Note: the PDK is modified. The flow below ran on ASAP7 with modified .lib files, in which the cells' delays, pin capacitances and power were randomly rescaled. The results are therefore not those of the original ASAP7. The other PDK files (.lef, .gds, wire RC) are unchanged.

$ cat config.mk
export PLATFORM = asap7
export DESIGN_NAME = ones_pattern_tx
export DESIGN_NICKNAME = d
export VERILOG_FILES = /design/src/rtl/ones_pattern_tx_pkg.sv /design/src/rtl/ones_pattern_tx_therm_enc.sv /design/src/rtl/ones_pattern_tx.sv
export SDC_FILE = /design/constraint.sdc
export NUM_CORES = 1
export LEC_CHECK = 0
export ABC_AREA = 1
export BUFFER_PORTS_ARGS = -buffer_cell BUFx2_ASAP7_75t_R
export CORE_MARGIN = 1
export CORE_UTILIZATION = 35
export CORNER = WC
export DETAILED_ROUTE_END_ITERATION = 10
export SLEW_MARGIN = 20
export SYNTH_ARGS = -nofsm -noshare
export SYNTH_HDL_FRONTEND = slang
export SYNTH_HIERARCHICAL = 1
export SYNTH_MINIMUM_KEEP_SIZE = 0
export SYNTH_SLANG_ARGS = --single-unit
export WC_NLDM_LIB_FILES = /design/modified/asap7sc7p5t_AO_RVT_SS_nldm_211120.lib /design/modified/asap7sc7p5t_INVBUF_RVT_SS_nldm_220122.lib /design/modified/asap7sc7p5t_OA_RVT_SS_nldm_211120.lib /design/modified/asap7sc7p5t_SIMPLE_RVT_SS_nldm_211120.lib /design/modified/asap7sc7p5t_SEQ_RVT_SS_nldm_220123.lib
$ cat constraint.sdc
# times in ps, capacitances in fF
create_clock -name clk -period 370 [get_ports clk]
set_input_delay 55.5 -clock clk [delete_from_list [all_inputs] [get_ports clk]]
set_output_delay 55.5 -clock clk [all_outputs]
set_load 3 [all_outputs]
$ cat src/rtl/ones_pattern_tx_pkg.sv
// Shared types and default sizing for the ones-pattern transmitter.
package ones_pattern_tx_pkg;
  localparam int DEF_WIDTH = 4;
  localparam int DEF_CW    = 3;

  typedef enum logic {
    IDLE  = 1'b0,
    SHIFT = 1'b1
  } state_t;
endpackage

$ cat src/rtl/ones_pattern_tx_therm_enc.sv
// Count-to-thermometer encoder: bit gi is set when the count exceeds gi,
// which also saturates counts larger than WIDTH to all ones.
module therm_enc
  import ones_pattern_tx_pkg::*;
#(
  parameter int WIDTH = DEF_WIDTH,
  parameter int CW    = DEF_CW
) (
  input  logic [CW-1:0]    i_count,
  output logic [WIDTH-1:0] o_pattern
);

  generate
    for (genvar gi = 0; gi < WIDTH; gi++) begin : g_bit
      assign o_pattern[gi] = (i_count > CW'(gi));
    end
  endgenerate

endmodule

$ cat src/rtl/ones_pattern_tx.sv
// Accepts a ones count, publishes the thermometer word and streams it out
// LSB first, one frame of WIDTH bits followed by one idle cycle.
module ones_pattern_tx
  import ones_pattern_tx_pkg::*;
#(
  parameter int WIDTH = DEF_WIDTH,
  parameter int CW    = DEF_CW
) (
  input  logic             clk,
  input  logic             rst_n,
  input  logic             in_valid,
  input  logic [CW-1:0]    in_count,
  output logic             in_ready,
  output logic [WIDTH-1:0] out_word,
  output logic             word_valid,
  output logic             ser_out,
  output logic             ser_valid,
  output logic             ser_last,
  output logic             err
);

  localparam logic [CW-1:0] LAST_IDX  = CW'(WIDTH - 1);
  localparam logic [CW-1:0] MAX_COUNT = CW'(WIDTH);

  state_t           r_state;
  state_t           w_state_next;
  logic             w_accept;
  logic             w_last;
  logic [WIDTH-1:0] w_pattern;
  logic [WIDTH-1:0] w_shift_next;
  logic [CW-1:0]    w_idx_next;
  logic [WIDTH-1:0] r_word;
  logic [WIDTH-1:0] r_shift;
  logic [CW-1:0]    r_idx;
  logic             r_word_valid;
  logic             r_err;
  logic             r_ser_out;
  logic             r_ser_valid;
  logic             r_ser_last;

  therm_enc #(
    .WIDTH (WIDTH),
    .CW    (CW)
  ) u_therm_enc (
    .i_count   (in_count),
    .o_pattern (w_pattern)
  );

  assign w_shift_next = r_shift >> 1;
  assign w_idx_next   = r_idx + CW'(1);

  always_ff @(posedge clk) begin
    if (!rst_n) begin
      r_state <= IDLE;
    end else begin
      r_state <= w_state_next;
    end
  end

  always_comb begin
    w_state_next = r_state;
    w_accept     = 1'b0;
    w_last       = 1'b0;
    case (r_state)
      IDLE: begin
        if (in_valid) begin
          w_accept     = 1'b1;
          w_state_next = SHIFT;
        end
      end
      SHIFT: begin
        // The edge after the final bit is shown returns to IDLE, giving the idle gap.
        if (r_idx == LAST_IDX) begin
          w_last       = 1'b1;
          w_state_next = IDLE;
        end
      end
      default: w_state_next = IDLE;
    endcase
  end

  always_ff @(posedge clk) begin
    if (!rst_n) begin
      r_word       <= '0;
      r_shift      <= '0;
      r_idx        <= '0;
      r_word_valid <= 1'b0;
      r_err        <= 1'b0;
      r_ser_out    <= 1'b0;
      r_ser_valid  <= 1'b0;
      r_ser_last   <= 1'b0;
    end else begin
      r_word_valid <= w_accept;
      r_err        <= w_accept && (in_count > MAX_COUNT);
      if (w_accept) begin
        r_word      <= w_pattern;
        r_shift     <= w_pattern;
        r_idx       <= '0;
        r_ser_out   <= w_pattern[0];
        r_ser_valid <= 1'b1;
        r_ser_last  <= (LAST_IDX == '0);
      end else if (r_state == SHIFT) begin
        if (w_last) begin
          r_idx       <= '0;
          r_ser_out   <= 1'b0;
          r_ser_valid <= 1'b0;
          r_ser_last  <= 1'b0;
        end else begin
          r_shift    <= w_shift_next;
          r_idx      <= w_idx_next;
          r_ser_out  <= w_shift_next[0];
          r_ser_last <= (w_idx_next == LAST_IDX);
        end
      end
    end
  end

  assign in_ready   = (r_state == IDLE);
  assign out_word   = r_word;
  assign word_valid = r_word_valid;
  assign err        = r_err;
  assign ser_out    = r_ser_out;
  assign ser_valid  = r_ser_valid;
  assign ser_last   = r_ser_last;

endmodule

$ cat asap7_excerpts/config.mk
# From asap7/config.mk (excerpt)
# The design's config.mk overrides what is set with ?=.
export DONT_USE_CELLS          = *x1p*_ASAP7* *xp*_ASAP7*
export DONT_USE_CELLS          += SDF* ICG*
export PLACE_DENSITY ?= 0.60
export MIN_ROUTING_LAYER       ?= M2
export MIN_CLK_ROUTING_LAYER   ?= M4
export MAX_ROUTING_LAYER       ?= M7
$ cat asap7_excerpts/tech.lef
# From asap7/lef/asap7_tech_1x_201209.lef (excerpt)
LAYER M1
  TYPE ROUTING ;
  DIRECTION VERTICAL ;
  PITCH 0.036 ;
  WIDTH 0.018 ;
END M1
LAYER M2
  TYPE ROUTING ;
  DIRECTION HORIZONTAL ;
  WIDTH 0.018 ;
  PITCH 0.045 0.036 ;
END M2
LAYER M3
  TYPE ROUTING ;
  DIRECTION VERTICAL ;
  PITCH 0.036 ;
  WIDTH 0.018 ;
END M3
LAYER M4
  TYPE ROUTING ;
  DIRECTION HORIZONTAL ;
  PITCH 0.048 ;
  WIDTH 0.024 ;
END M4
LAYER M5
  TYPE ROUTING ;
  DIRECTION VERTICAL ;
  PITCH 0.048 ;
  WIDTH 0.024 ;
END M5
LAYER M6
  TYPE ROUTING ;
  DIRECTION HORIZONTAL ;
  PITCH 0.064 ;
  WIDTH 0.032 ;
END M6
LAYER M7
  TYPE ROUTING ;
  DIRECTION VERTICAL ;
  PITCH 0.064 ;
  WIDTH 0.032 ;
  TYPE ROUTING ;
  DIRECTION VERTICAL ;
END M7
# From asap7/lef/asap7sc7p5t_28_R_1x_220121a.lef (excerpt)
SITE asap7sc7p5t
  CLASS CORE ;
  SIZE 0.054 BY 0.270 ;
END asap7sc7p5t
$ cat asap7_excerpts/setRC.tcl
# From asap7/setRC.tcl (excerpt)
# Resistance in kohm and capacitance in fF, per um of wire. Final timing uses extracted values instead.
set_layer_rc -layer M2 -resistance 4.62311E-02 -capacitance 1.84542E-01
set_layer_rc -layer M3 -resistance 3.63251E-02 -capacitance 1.53955E-01
set_layer_rc -layer M4 -resistance 2.03083E-02 -capacitance 1.89434E-01
set_layer_rc -layer M5 -resistance 1.93005E-02 -capacitance 1.71593E-01
set_layer_rc -layer M6 -resistance 1.18619E-02 -capacitance 1.76146E-01
set_layer_rc -layer M7 -resistance 1.25311E-02 -capacitance 1.47030E-01
set_wire_rc -signal -resistance 3.23151E-02 -capacitance 1.73323E-01
set_wire_rc -clock -resistance 5.13971E-02 -capacitance 1.44549E-01
$ cat asap7_excerpts/modified/cells.lib
/* modified .lib (not the original values) */
/* Excerpt of the modified library that the flow read. It holds, for a selection of cell families,
   the type with the most instances after synthesis (run 1). Some cells of the worst setup path
   after synthesis (run 1) are included. Some of that path's arcs have their delay table, with only
   the index points near the path's slews and loads. Where several tables fit an arc's edges, the
   slowest sets its delay; tables that set no delay on this path are left out. The other tables are
   samples, cut to their first index points. All files have the units and conditions of the first.
   Other cells, attributes and tables are omitted. */
/* /design/modified/asap7sc7p5t_AO_RVT_SS_nldm_211120.lib (modified) */
library (asap7sc7p5t_AO_RVT_SS_nldm_211120) {
  delay_model : table_lookup;
  capacitive_load_unit (1,ff);
  leakage_power_unit : "1pW";
  time_unit : "1ps";
  voltage_unit : "1V";
  input_threshold_pct_fall : 50;
  input_threshold_pct_rise : 50;
  nom_voltage : 0.63;
  output_threshold_pct_fall : 50;
  output_threshold_pct_rise : 50;
  slew_lower_threshold_pct_fall : 10;
  slew_lower_threshold_pct_rise : 10;
  slew_upper_threshold_pct_fall : 90;
  slew_upper_threshold_pct_rise : 90;
  lu_table_template (delay_template_7x7_x1) {
    variable_1 : input_net_transition;
    variable_2 : total_output_net_capacitance;
  }
  cell (AO21x1_ASAP7_75t_R) {
    area : 0.08748;
    leakage_power () {
      value : 1356.23;
    }
    pin (Y) {
      direction : output;
      function : "(A1 * A2) + (B)";
      max_capacitance : 46.08;
    }
    pin (A1) {
      direction : input;
      capacitance : 0.535086;
      rise_capacitance : 0.535086;
      fall_capacitance : 0.527342;
    }
    pin (A2) {
      direction : input;
      capacitance : 0.549382;
      rise_capacitance : 0.549135;
      fall_capacitance : 0.549382;
    }
    pin (B) {
      direction : input;
      capacitance : 0.550307;
      rise_capacitance : 0.546355;
      fall_capacitance : 0.550307;
    }
  }
  cell (AO21x2_ASAP7_75t_R) {
    area : 0.10206;
    pin (Y) {
      direction : output;
      function : "(A1 * A2) + (B)";
      max_capacitance : 92.16;
      timing () {
        related_pin : "B";
        timing_sense : positive_unate;
        timing_type : combinational;
        when : "(!A1 * A2)";
        cell_fall (delay_template_7x7_x1) {
          index_1 ("20, 40");
          index_2 ("1.44, 2.88");
          values ( \
            "30.3061, 34.1451", \
            "33.8695, 37.6931" \
          );
        }
      }
    }
    pin (A1) {
      direction : input;
      capacitance : 0.535551;
      rise_capacitance : 0.535551;
      fall_capacitance : 0.528345;
    }
    pin (A2) {
      direction : input;
      capacitance : 0.550873;
      rise_capacitance : 0.550873;
      fall_capacitance : 0.550765;
    }
    pin (B) {
      direction : input;
      capacitance : 0.5515;
      rise_capacitance : 0.547595;
      fall_capacitance : 0.5515;
    }
  }
  cell (AOI21x1_ASAP7_75t_R) {
    area : 0.11664;
    pin (Y) {
      direction : output;
      function : "(!A1 * !B) + (!A2 * !B)";
      max_capacitance : 23.04;
      timing () {
        related_pin : "B";
        timing_sense : negative_unate;
        timing_type : combinational;
        when : "(A1 * !A2)";
        cell_rise (delay_template_7x7_x1) {
          index_1 ("5, 10, 20");
          index_2 ("0.36, 0.72, 1.44");
          values ( \
            "9.16438, 10.9051, 14.2965", \
            "10.1046, 11.8695, 15.292", \
            "12.2878, 14.025, 17.4169" \
          );
        }
      }
    }
    pin (A1) {
      direction : input;
      capacitance : 1.07063;
      rise_capacitance : 1.06164;
      fall_capacitance : 1.07063;
    }
    pin (A2) {
      direction : input;
      capacitance : 0.920766;
      rise_capacitance : 0.920766;
      fall_capacitance : 0.918427;
    }
    pin (B) {
      direction : input;
      capacitance : 1.109;
      rise_capacitance : 1.109;
      fall_capacitance : 1.10681;
    }
  }
}
/* /design/modified/asap7sc7p5t_INVBUF_RVT_SS_nldm_220122.lib (modified) */
library (asap7sc7p5t_INVBUF_RVT_SS_nldm_211120) {
  lu_table_template (delay_template_7x7_x1) {
    variable_1 : input_net_transition;
    variable_2 : total_output_net_capacitance;
  }
  cell (BUFx12f_ASAP7_75t_R) {
    area : 0.26244;
    leakage_power () {
      value : 9504.94;
    }
    pin (Y) {
      direction : output;
      function : "A";
      max_capacitance : 368.64;
      timing () {
        related_pin : "A";
        timing_sense : positive_unate;
        timing_type : combinational;
        cell_fall (delay_template_7x7_x1) {
          index_1 ("40, 80, 160");
          index_2 ("5.76, 11.52");
          values ( \
            "43.4453, 47.7537", \
            "55.4996, 60.0392", \
            "71.4925, 76.5025" \
          );
        }
      }
    }
    pin (A) {
      direction : input;
      capacitance : 2.3281;
      rise_capacitance : 2.3281;
      fall_capacitance : 2.32706;
    }
  }
  cell (INVx1_ASAP7_75t_R) {
    area : 0.04374;
    leakage_power () {
      value : 784.945;
    }
    pin (Y) {
      direction : output;
      function : "!A";
      max_capacitance : 46.08;
      timing () {
        related_pin : "A";
        timing_sense : negative_unate;
        timing_type : combinational;
        cell_rise (delay_template_7x7_x1) {
          index_1 ("5, 10");
          index_2 ("0.72, 1.44");
          values ( \
            "10.6316, 15.6469", \
            "12.5249, 17.5749" \
          );
        }
      }
    }
    pin (A) {
      direction : input;
      capacitance : 0.71767;
      rise_capacitance : 0.71767;
      fall_capacitance : 0.716859;
    }
  }
}
/* /design/modified/asap7sc7p5t_OA_RVT_SS_nldm_211120.lib (modified) */
library (asap7sc7p5t_OA_RVT_SS_nldm_211120) {
  lu_table_template (delay_template_7x7_x1) {
    variable_1 : input_net_transition;
    variable_2 : total_output_net_capacitance;
  }
  cell (OAI21x1_ASAP7_75t_R) {
    area : 0.11664;
    leakage_power () {
      value : 1260.08;
    }
    pin (Y) {
      direction : output;
      function : "(!A1 * !A2) + (!B)";
      max_capacitance : 46.08;
      timing () {
        related_pin : "A1";
        timing_sense : negative_unate;
        timing_type : combinational;
        cell_rise (delay_template_7x7_x1) {
          index_1 ("5, 10");
          index_2 ("0.72, 1.44");
          values ( \
            "11.9386, 15.6328", \
            "13.0531, 16.7298" \
          );
        }
      }
    }
    pin (A1) {
      direction : input;
      capacitance : 1.50123;
      rise_capacitance : 1.50123;
      fall_capacitance : 1.48698;
    }
    pin (A2) {
      direction : input;
      capacitance : 1.27658;
      rise_capacitance : 1.27658;
      fall_capacitance : 1.27385;
    }
    pin (B) {
      direction : input;
      capacitance : 1.70464;
      rise_capacitance : 1.70329;
      fall_capacitance : 1.70464;
    }
  }
}
/* /design/modified/asap7sc7p5t_SIMPLE_RVT_SS_nldm_211120.lib (modified) */
library (asap7sc7p5t_SIMPLE_RVT_SS_nldm_211120) {
  lu_table_template (delay_template_7x7_x1) {
    variable_1 : input_net_transition;
    variable_2 : total_output_net_capacitance;
  }
  power_lut_template (power_template_7x7_x1) {
    variable_1 : input_transition_time;
    variable_2 : total_output_net_capacitance;
  }
  cell (AND2x4_ASAP7_75t_R) {
    area : 0.1458;
    leakage_power () {
      value : 2890.83;
    }
    pin (Y) {
      direction : output;
      function : "(A * B)";
      max_capacitance : 184.32;
      timing () {
        related_pin : "A";
        timing_sense : positive_unate;
        timing_type : combinational;
        cell_rise (delay_template_7x7_x1) {
          index_1 ("5, 10, 20");
          index_2 ("2.88, 5.76");
          values ( \
            "31.5007, 37.9762", \
            "33.1285, 39.5868", \
            "36.1152, 42.5695" \
          );
        }
      }
    }
    pin (A) {
      direction : input;
      capacitance : 1.08621;
      rise_capacitance : 1.08621;
      fall_capacitance : 1.06392;
    }
    pin (B) {
      direction : input;
      capacitance : 1.04296;
      rise_capacitance : 1.04234;
      fall_capacitance : 1.04296;
    }
  }
  cell (NAND2x1_ASAP7_75t_R) {
    area : 0.08748;
    leakage_power () {
      value : 815.92;
    }
    pin (Y) {
      direction : output;
      function : "(!A) + (!B)";
      max_capacitance : 46.08;
      internal_power () {
        related_pin : "B";
        rise_power (power_template_7x7_x1) {
          index_1 ("5, 10, 20");
          index_2 ("0.72, 1.44, 2.88");
          values ( \
            "0.136254, 0.140516, 0.143616", \
            "0.130658, 0.135994, 0.13969", \
            "0.126313, 0.129191, 0.134579" \
          );
        }
      }
    }
    pin (A) {
      direction : input;
      capacitance : 1.02664;
      rise_capacitance : 1.02664;
      fall_capacitance : 0.990586;
    }
    pin (B) {
      direction : input;
      capacitance : 1.02613;
      rise_capacitance : 1.02603;
      fall_capacitance : 1.02613;
    }
  }
  cell (NAND2x2_ASAP7_75t_R) {
    area : 0.1458;
    pin (Y) {
      direction : output;
      function : "(!A) + (!B)";
      max_capacitance : 92.16;
      timing () {
        related_pin : "A";
        timing_sense : negative_unate;
        timing_type : combinational;
        cell_rise (delay_template_7x7_x1) {
          index_1 ("20, 40");
          index_2 ("5.76, 11.52");
          values ( \
            "23.3493, 36.072", \
            "28.5847, 41.2414" \
          );
        }
      }
      timing () {
        related_pin : "B";
        timing_sense : negative_unate;
        timing_type : combinational;
        cell_fall (delay_template_7x7_x1) {
          index_1 ("20, 40, 80");
          index_2 ("2.88, 5.76, 11.52");
          values ( \
            "11.8991, 16.253, 24.834", \
            "15.5459, 20.9056, 29.6682", \
            "20.2626, 27.5948, 38.6505" \
          );
        }
      }
    }
    pin (A) {
      direction : input;
      capacitance : 1.98825;
      rise_capacitance : 1.98825;
      fall_capacitance : 1.92067;
    }
    pin (B) {
      direction : input;
      capacitance : 2.12115;
      rise_capacitance : 2.12115;
      fall_capacitance : 2.11859;
    }
  }
  cell (NOR2x1_ASAP7_75t_R) {
    area : 0.08748;
    leakage_power () {
      value : 1244.33;
    }
    pin (Y) {
      direction : output;
      function : "(!A * !B)";
      max_capacitance : 46.08;
      timing () {
        related_pin : "A";
        timing_sense : negative_unate;
        timing_type : combinational;
        cell_rise (delay_template_7x7_x1) {
          index_1 ("5, 10, 20");
          index_2 ("0.72, 1.44");
          values ( \
            "10.598, 14.132", \
            "11.8384, 15.3987", \
            "13.9857, 17.5726" \
          );
        }
      }
      internal_power () {
        related_pin : "B";
        rise_power (power_template_7x7_x1) {
          index_1 ("5, 10, 20");
          index_2 ("0.72, 1.44, 2.88");
          values ( \
            "0.1719, 0.174402, 0.175776", \
            "0.167292, 0.170292, 0.172803", \
            "0.163573, 0.166015, 0.169763" \
          );
        }
      }
    }
    pin (A) {
      direction : input;
      capacitance : 1.21286;
      rise_capacitance : 1.17789;
      fall_capacitance : 1.21286;
    }
    pin (B) {
      direction : input;
      capacitance : 1.23279;
      rise_capacitance : 1.23279;
      fall_capacitance : 1.23057;
    }
  }
  cell (OR2x2_ASAP7_75t_R) {
    area : 0.08748;
    leakage_power () {
      value : 1049.92;
    }
    pin (Y) {
      direction : output;
      function : "(A) + (B)";
      max_capacitance : 92.16;
      timing () {
        related_pin : "A";
        timing_sense : positive_unate;
        timing_type : combinational;
        cell_rise (delay_template_7x7_x1) {
          index_1 ("5, 10");
          index_2 ("1.44, 2.88");
          values ( \
            "27.5649, 33.1718", \
            "29.5547, 35.1564" \
          );
        }
      }
    }
    pin (A) {
      direction : input;
      capacitance : 0.55345;
      rise_capacitance : 0.543632;
      fall_capacitance : 0.55345;
    }
    pin (B) {
      direction : input;
      capacitance : 0.569581;
      rise_capacitance : 0.569581;
      fall_capacitance : 0.568404;
    }
  }
}
/* /design/modified/asap7sc7p5t_SEQ_RVT_SS_nldm_220123.lib (modified) */
library (asap7sc7p5t_SEQ_RVT_SS_nldm_220123) {
  lu_table_template (delay_template_7x7) {
    variable_1 : input_net_transition;
    variable_2 : total_output_net_capacitance;
  }
  power_lut_template (passive_power_template_7x1) {
    variable_1 : input_transition_time;
  }
  cell (DFFHQNx1_ASAP7_75t_R) {
    area : 0.2916;
    leakage_power () {
      value : 3683.44;
    }
    pin (QN) {
      direction : output;
      function : "IQN";
      max_capacitance : 46.08;
      timing () {
        related_pin : "CLK";
        timing_sense : non_unate;
        timing_type : rising_edge;
        cell_fall (delay_template_7x7) {
          index_1 ("5, 10");
          index_2 ("2.88, 5.76, 11.52");
          values ( \
            "76.78, 92.9637, 119.483", \
            "78.3284, 94.5166, 121.031" \
          );
        }
      }
    }
    pin (CLK) {
      direction : input;
      capacitance : 0.576163;
      rise_capacitance : 0.576071;
      fall_capacitance : 0.576163;
      internal_power () {
        when : "(!D * !QN)";
        fall_power (passive_power_template_7x1) {
          index_1 ("5, 10, 20");
          values ( \
            "0.600232, 0.597435, 0.591986" \
          );
        }
      }
    }
    pin (D) {
      direction : input;
      capacitance : 0.676897;
      rise_capacitance : 0.676897;
      fall_capacitance : 0.669068;
    }
    ff (IQN,IQNN) {
      clocked_on : "CLK";
      next_state : "!D";
    }
  }
}
The following results are with the modified .lib, not the original.
# Word level (Yosys, flattened, before mapping)
# Index checks and enable logic that the tools add are counted.
# op_classes
addsub	1
order_cmp	5
n_eq_ne	3
muxes	17
bitwise	2
reduce_logical	6
# op_table
cell	n
$mux W1	12
$mux W4	3
$eq A3 B2 Y1 const B	2
$gt A3 B1 Y1 const B	2
$gt A3 B2 Y1 const B	2
$reduce_and A2 Y1	2
$reduce_bool A2 Y1	2
$add A3 B1 Y3 const B	1
$gt A3 B3 Y1 const B	1
$mux W3	1
$ne A2 B2 Y1 const B	1
$not A1 Y1	2
$pmux W1 S2	1
$reduce_or A2 Y1	1
$logic_and A1 B1 Y1	1
# totals
regBits	17
inputBits	6
output_inout_bits	10
wordCells	43

# Longest topological paths before layout
# Gate-level depths: netlist (run 1).
# logic_depth
depth_word	6
ltp_mapped	6
depth_no_buf	6

# Hierarchy
# The synthesis (run 1) kept the hierarchy.
# modules_own_cells
module	n_inst	cells_per_inst	area_per_inst_um2	seq_area_each_um2
ones_pattern_tx	1	87	11.183	4.666
therm_enc	1	6	0.437	0.000

# Worst setup path after synthesis (run 1)
# No wires, ideal clock.
# synth_path
kind	register -> register
start	reg r_state
end	reg r_idx[1]
setup_ps	25.2
arrival_time_ps	243.4
required_time_ps	344.8
slack_ps	101.3
stages_incl_launch_ff	6
path_buffers	1
synth_period_minus_slack_ps	268.7
path_cell_list	DFFHQNx1 > BUFx12f > NAND2x2 > NAND2x2 > AO21x2 > AOI21x1
# synth_between
elab_chain_len	2
elab_cells_between_ends	4
classes_between	mux (3); reduce/logical (1)
# synth_rtl
element	line_no	text
start: declaration	ones_pattern_tx.sv:25	state_t r_state;
start signal: assignment	ones_pattern_tx.sv:56	r_state <= w_state_next;
$mux W1	ones_pattern_tx.sv:64	case (r_state)
$mux W3 / $reduce_or A2 Y1 (equally long branches)	n/a	
end signal: assignment	ones_pattern_tx.sv:110	r_idx <= w_idx_next;
end: declaration	ones_pattern_tx.sv:34	logic [CW-1:0] r_idx;
# Several ways; a longest one is shown, not always the timed one.
# A chain may end at the register's enable or synchronous reset.

# Worst setup path after layout (run 1)
# layout_path
start	reg r_state
end	out in_ready
# layout_between
elab_chain_len	1
# layout_rtl
element	line_no	text
$not A1 Y1	n/a	
end: declaration	ones_pattern_tx.sv:13	output logic in_ready,
# Every way passes these cells.

# Use of the excerpt's cells after synthesis (run 1)
# synth_cell_usage
cell_type	n	total_area_um2
INVx1	17	0.744
DFFHQNx1	16	4.666
NAND2x1	14	1.225
NOR2x1	10	0.875
AO21x1	9	0.787
AOI21x1	6	0.700
NAND2x2	3	0.437
OAI21x1	3	0.350
BUFx12f	1	0.262
AND2x4	1	0.146
AO21x2	1	0.102
OR2x2	1	0.087
types not in the excerpt (8)	11	1.239
total	93	11.620

# Worst setup path after synthesis (run 1), arc by arc
# No wires, ideal clock.
# synth_path_start
kind	register -> register
launch_clock_arrival_ps	0.0
# synth_arcs
cell_type	pins	edges	in_slew_ps	fanout	load_cap_fF	cell_delay_ps
DFFHQNx1	CLK->QN	rise->fall	0.0	2	5.33	89.0
BUFx12f	A->Y	fall->fall	66.0	9	10.42	54.9
NAND2x2	A->Y	fall->rise	23.1	5	7.89	28.9
NAND2x2	B->Y	rise->fall	45.7	7	6.78	23.5
AO21x2	B->Y	fall->fall	28.9	2	2.34	34.3
AOI21x1	B->Y	fall->rise	16.2	1	0.68	13.0
# synth_path_end
arrival_time_ps	243.4
required_time_ps	344.8
slack_ps	101.3

The following results are with the modified .lib, not the original.
==> summary.md, run 1 <==
| Metric | Value |
|---|---|
| Status | completed |
| Final worst slack | 29.6 ps |
| Worst Max-Slew Pin Slew | ~110 ps |
| Number of global-route vias before repair | between 700 and 800 |
| Via total after detailed routing | 714 |
| Diodes inserted | 0 |
| WP buf/inv | 1 |
| Share of layout cells above drive strength 1 | between 20% and 30% |
| Cts repair resizes | 1 |
| Clk sinks | 16 |
| Worst-Skew Late Latency | 85 ps |
| CTS Hold Bufs | 0 |
| Async set or reset register ratio after synthesis | 0% |
| WP data required | 315 ps |
| DP Worst Slack | 88.5 ps |
| Pwr/cell area | 7920 nW/um^2 |
| Initial DRC Count | 1 |
| FP Rows | 21 |
| Commonest cells post-synth | 17 x INVx1, 16 x DFFHQNx1, 14 x NAND2x1, 10 x NOR2x1, 9 x AO21x1 |
| Largest net degree at the start of global routing | 11 |
| Crit Path Class | flip-flop to output port |
| CTS Buf Count | 3 |
| Residual DRC | 0 |
| RD Place Congestion | 0.485 |
| Setup_tns | 0 ps |
| Setup Skew | about 7.4 ps |
| Fmax | between 2000 and 3000 MHz |
| Initial core utilization | 35.8% |
| Chip height | 7.76 um |
| CTS Buffer Depth | 2 |
| Routed wire length | 171 um |
| First-pass GRT wire length | 297 um |
| Grt ovf | 0 |
| Die Area | between 60 and 70 um^2 |
| Arr. time, crit path | 285 ps |
| Synth Cell Area | 11.6 um^2 |
| Unrepaired setup endpoints after global routing | no |
| Max-Cap Viols | 0 |
| Worst Path Max Fanout | 10 |
| Worst hold path type | input pin to flip-flop |
| Critical path's largest stage delay | 130 ps |
| WL/cell | between 1 and 1.5 um |
| Cell chain of the critical path | BUFx2 |
| Relative slew slack | 66.9% |
| # port buffers | 15 |
| Die Wd | 7.76 um |
| CTS root buf | BUFx2 |
| Min cycle time layout | ~340 ps |
| Postcts setup bufs | 0 |
| Syn_nets | between 90 and 100 |
| Filler cells | 175 |
| Seq/Total Area, Yosys | 40.2% |
| Total number of H-tree levels | 1 |
| Startpoint types | flip-flop |
| Top cell type's share of synthesized area | about 40% |
| Period utilization | 92.0% |
| Predominant post-synthesis flop cell | DFFHQNx1 |
| Hold Violations, Final | 0 |
| Total GRT Usage | 4.09% |
| Slowest library cell on the worst path | DFFHQNx2 |
| Fin. max-slew vios | 0 |
| Final setup viols | 0 |
| Synth top area cells | DFFHQNx1 40%, NAND2x1 11%, NOR2x1 7.5%, AO21x1 6.8%, INVx1 6.4% |
| Syn. warnings | 33 |
| P_leak | between 100 and 150 nW |
| Detailed Place HPWL | 140 um |
| Most common cell in the synthesized netlist | INVx1 |
| Vias per cell | 4.73 |
| #FFs+latches synth | 16 |
| IO Count | 16 |
| Avg Inst Size Synth | 0.125 um^2 |
| Core area | 32.5 um^2 |
| Post-synth cell types | 20 |
| Post-Syn Instances | 93 |
| CP endpoint kind | output port |
| Clock slew at the register clock pins of the worst setup and hold paths | 65 ps |
| Cell taking the most area after synthesis | DFFHQNx1 |
| Antenna Nets Post-Route | 0 |
| Delay-heaviest family, CP | flip-flops |
| Peak VDD IR | 3.09 mV |
| CTS tree | built |
| Area Overhead vs Synth | 19.3% |
| Pre-antenna DRT Iters | 2 |
| Nets@finish | roughly 120 |
==> power breakdown <==
part | switching [mW] | total [mW] | internal (mW) | leakage [nW]
sequential | 0.00255 | 0.0600 | 0.0574 | 51.8
combinational | 0.0111 | 0.0190 | 0.00780 | 83.1
clock | 0.0155 | 0.0309 | 0.0154 | 4.75
total | 0.0291 | 0.110 | 0.0806 | 140
==> through the flow <==
stage | instances | instance area (um^2) | total power, mW | utilization [%] | hold WS [ps]
detailed placement | 147 | 13.5 | 0.0813 | 41.6 | 68.7
global route | 151 | 13.9 | 0.113 | 42.7 | 2.36
floorplan | 93 | 11.6 | 0.0779 | - | 63.1
finish | 151 | 13.9 | 0.110 | 42.7 | 7.45
global placement | 147 | 13.5 | 0.0814 | 41.6 | 68.7
CTS | 151 | 13.9 | 0.111 | 42.7 | 6.07
==> final cells by class <==
class	count	area, um^2	share of cell area (%)
clock buffer	4	0.365	2.63
inverter	20	0.933	6.73
multi-input combinational	54	5.57	40.2
sequential	16	4.68	33.8
tap	42	1.22	8.83
timing repair buffer	15	1.09	7.89
==> metal layers <==
metal,vias to the layer above,track usage [%],wire (um)
M1,313,-,-
M2,355,8.38,64
M3,33,7.38,80
M4,13,1.89,15
M5,0,2.69,11
M6,0,0,0
M7,-,0,0
==> layout by cell type, fill, tap and decap left out, types with 2 or more instances in the layout <==
master / count
NAND3x1: 2
INVx1: 17
AO21x1: 9
NOR2x1: 10
DFFHQNx1: 15
OAI21x1: 3
NAND2x2: 3
BUFx2: 18
INVx2: 2
AOI21x1: 6
OAI22x1: 2
NAND2x1: 14
==> registers in the layout (all words and copies together), names as in the netlist <==
name        flops
r_idx           3
ser_last        1
r_shift         3
err             1
ser_out         1
out_word        4
word_valid      1
ser_valid       1
r_state         1
==> cell families (layout without fill, tap and decap cells) <==
kind of cell	after synthesis	after routing	synth area share, %
AO/OA/AOI/OAI	22	22	20.1
flip-flops	16	16	40.2
AND/OR/NAND/NOR	32	32	27.9
buffers and inverters	23	39	11.9
==> path summary, 6_finish.rpt <==
path                     from           to  slack [ps]  depth (start not counted)
hold / removal          rst_n  out_word[0]           7                          2
hold reg to reg   out_word[3]  out_word[3]          67                          1
setup / recovery      r_state     in_ready          30                          1
setup reg to reg      r_state   r_shift[1]         101                          5
(Power assumes the default switching activity.)
==> run 2: changes to the inputs <==
--- a/config.mk
+++ b/config.mk
@@ -6,11 +6,15 @@
 export NUM_CORES = 1
 export LEC_CHECK = 0
 export ABC_AREA = 1
-export BUFFER_PORTS_ARGS = -buffer_cell BUFx2_ASAP7_75t_R
+export BUFFER_PORTS_ARGS = -buffer_cell BUFx4_ASAP7_75t_R
+export CELL_PAD_IN_SITES_DETAIL_PLACEMENT = 0
+export CELL_PAD_IN_SITES_GLOBAL_PLACEMENT = 2
 export CORE_MARGIN = 1
 export CORE_UTILIZATION = 35
 export CORNER = WC
+export CTS_CLUSTER_DIAMETER = 50
 export DETAILED_ROUTE_END_ITERATION = 10
+export PLACE_DENSITY_LB_ADDON = 0.1
 export SLEW_MARGIN = 20
 export SYNTH_ARGS = -nofsm -noshare
 export SYNTH_HDL_FRONTEND = slang
The following results are with the modified .lib, not the original.
==> run 2 against run 1 <==
Net effect:
- final cell count unchanged
- first-iteration DRC count increased to 15 times the previous value
- clock skew grew 0.77 ps
- critical path depth unchanged
- combinational power increased by 10%
- maximum frequency is 3.9% lower
- sequential power is essentially flat
- register-to-register slack barely moved
- clock-buffer cell count stayed put
- sequential share of layout area down 1.0 points
- largest cell class unchanged
- setup slack lost 14 ps
- critical path type unchanged
- non-clock buffer count is the same
==> summary.md, run 2 (same netlist as run 1, synthesis figures left out) <==
| Metric | Value |
|---|---|
| CTS root buf | BUFx2 (unchanged) |
| Slowest library cell on the worst path | DFFHQNx2 (unchanged) |
| WP data required | 315 ps (about the same) |
| CTS Buffer Depth | 2 (unchanged) |
| Max FFs per register | 4 (unchanged) |
| Filler cells | 183 (was 175) |
| IO Count | 16 (unchanged) |
| Nets@finish | 116 (unchanged) |
| FP Rows | 21 (unchanged) |
| Postcts setup bufs | 0 (unchanged) |
| Chip height | 7.76 um (unchanged) |
| Crit Path Class | flip-flop to output port (unchanged) |
| Grt ovf | 0 (unchanged) |
| CTS Hold Bufs | 0 (unchanged) |
| Antenna Nets Post-Route | 0 (unchanged) |
| Peak VDD IR | 3.66 mV (was 3.09 mV) |
| Max-Cap Viols | 0 (unchanged) |
| Startpoint types | flip-flop (unchanged) |
| First-pass GRT wire length | 311 um (was 297 um) |
| Worst hold path type | input pin to flip-flop (unchanged) |
| Critical path's largest stage delay | 130 ps (about the same) |
| Most common cell after layout, fill and taps aside | INVx1 (was BUFx2) |
| RD Place Congestion | 0.479 (was 0.485) |
| Routed wire length | 177 um (was 171 um) |
| CTS tree | built (unchanged) |
| Pwr/cell area | 7840 nW/um^2 (was 7920 nW/um^2) |
| Final setup viols | 0 (unchanged) |
| Relative slew slack | 67.1% (was 66.9%) |
| Core area | 32.5 um^2 (unchanged) |
| WL/cell | 1.17 um (was 1.13 um) |
| Vias per cell | 4.65 (was 4.73) |
| Setup_tns | 0 ps (unchanged) |
| Post-route cell area | 14.3 um^2 (was 13.9 um^2) |
| DP Worst Slack | 89.5 ps (was 88.5 ps) |
| P_leak | 153 nW (was 140 nW) |
| Fin. max-slew vios | 0 (unchanged) |
| Number of global-route vias before repair | 698 (was 710) |
| Setup Skew | 8.18 ps (was 7.40 ps) |
| Largest net degree at the start of global routing | 11 (unchanged) |
| Unrepaired setup endpoints after global routing | no (unchanged) |
| Period utilization | 95.8% (was 92.0%) |
| Most frequent cells in the layout | 17 x INVx1, 15 x DFFHQNx1, 15 x BUFx4 (was 18 x BUFx2, 17 x INVx1, 15 x DFFHQNx1) |
| Initial DRC Count | 15 (was 1) |
| # port buffers | 15 (unchanged) |
| Worst Path Max Fanout | 10 (unchanged) |
| Hold Violations, Final | 0 (unchanged) |
| Status | completed (unchanged) |
| DP Area | 13.9 um^2 (was 13.5 um^2) |
| Die Area | 60.2 um^2 (unchanged) |
| Delay-heaviest family, CP | flip-flops (unchanged) |
| WP buf/inv | 1 (unchanged) |
| Clock slew at the register clock pins of the worst setup and hold paths | 67 ps (was 65 ps) |
| Diodes inserted | 0 (unchanged) |
| Worst-Skew Late Latency | 86 ps (was 85 ps) |
| Area Overhead vs Synth | 23.1% (was 19.3%) |
| Cell chain of the critical path | BUFx4 (was BUFx2) |
| CTS Buf Count | 3 (unchanged) |
| Arr. time, crit path | 299 ps (was 285 ps) |
| Worst Max-Slew Pin Slew | 105 ps (was 106 ps) |
| Fmax | 2820 MHz (was 2940 MHz) |
| Total number of H-tree levels | 1 (unchanged) |
| Via total after detailed routing | 702 (was 714) |
| Initial core utilization | 35.8% (unchanged) |
| Total GRT Usage | 4.25% (was 4.09%) |
| Min cycle time layout | 354 ps (was 340 ps) |
| Detailed Place HPWL | 145 um (was 140 um) |
| Pre-antenna DRT Iters | 3 (was 2) |
| Cts repair resizes | 1 (unchanged) |
| CP endpoint kind | output port (unchanged) |
| Clk sinks | 16 (unchanged) |
| Residual DRC | 0 (unchanged) |
| Final worst slack | 15.7 ps (was 29.6 ps) |
| Die Wd | 7.76 um (unchanged) |
| Share of layout cells above drive strength 1 | 28.4% (unchanged) |
-- run 2: worst paths after layout --
check / cells after the start / endpoint / from / slack (ps)
setup / recovery: 1 / in_ready / r_state / 16
hold / removal: 2 / out_word[0] / rst_n / 14
setup reg to reg: 4 / ser_last / r_state / 100
hold reg to reg: 1 / out_word[3] / out_word[3] / 68
-- run 2: stage by stage --
stage          util [%]  cells  power (mW)  hold slack, ps
2_1_floorplan         -     93      0.0779            63.1
3_3_place_gp       42.9    147      0.0834            67.8
3_5_place_dp       42.9    147      0.0833            69.2
4_1_cts            44.1    151       0.113            13.6
5_1_grt            44.1    151       0.115            10.8
6_report           44.1    151       0.112            14.1
-- run 2: power breakdown --
| group | switching (mW) | internal, mW | leakage [nW] |
|---|---|---|---|
| clock network | 0.0158 | 0.0154 | 4.75 |
| logic | 0.0111 | 0.00972 | 96.9 |
| registers | 0.00256 | 0.0574 | 51.8 |
| total | 0.0295 | 0.0825 | 153 |
-- run 2: cell type report --
cell class | count | area [um^2] | area share [%]
Inverter | 20 | 0.933 | 6.52
Sequential cell | 16 | 4.68 | 32.7
Multi-Input combinational cell | 54 | 5.57 | 38.9
Clock buffer | 4 | 0.365 | 2.55
Timing Repair Buffer | 15 | 1.53 | 10.7
Tap cell | 42 | 1.22 | 8.56
-- run 2: metal layers --
metal / GRT usage (%) / wire length (um) / vias to the layer above
M6: 0 / 0 / 0
M1: - / - / 313
M3: 7.00 / 79 / 21
M5: 2.03 / 8 / 0
M7: 0 / 0 / -
M4: 2.45 / 12 / 13
M2: 9.70 / 76 / 355
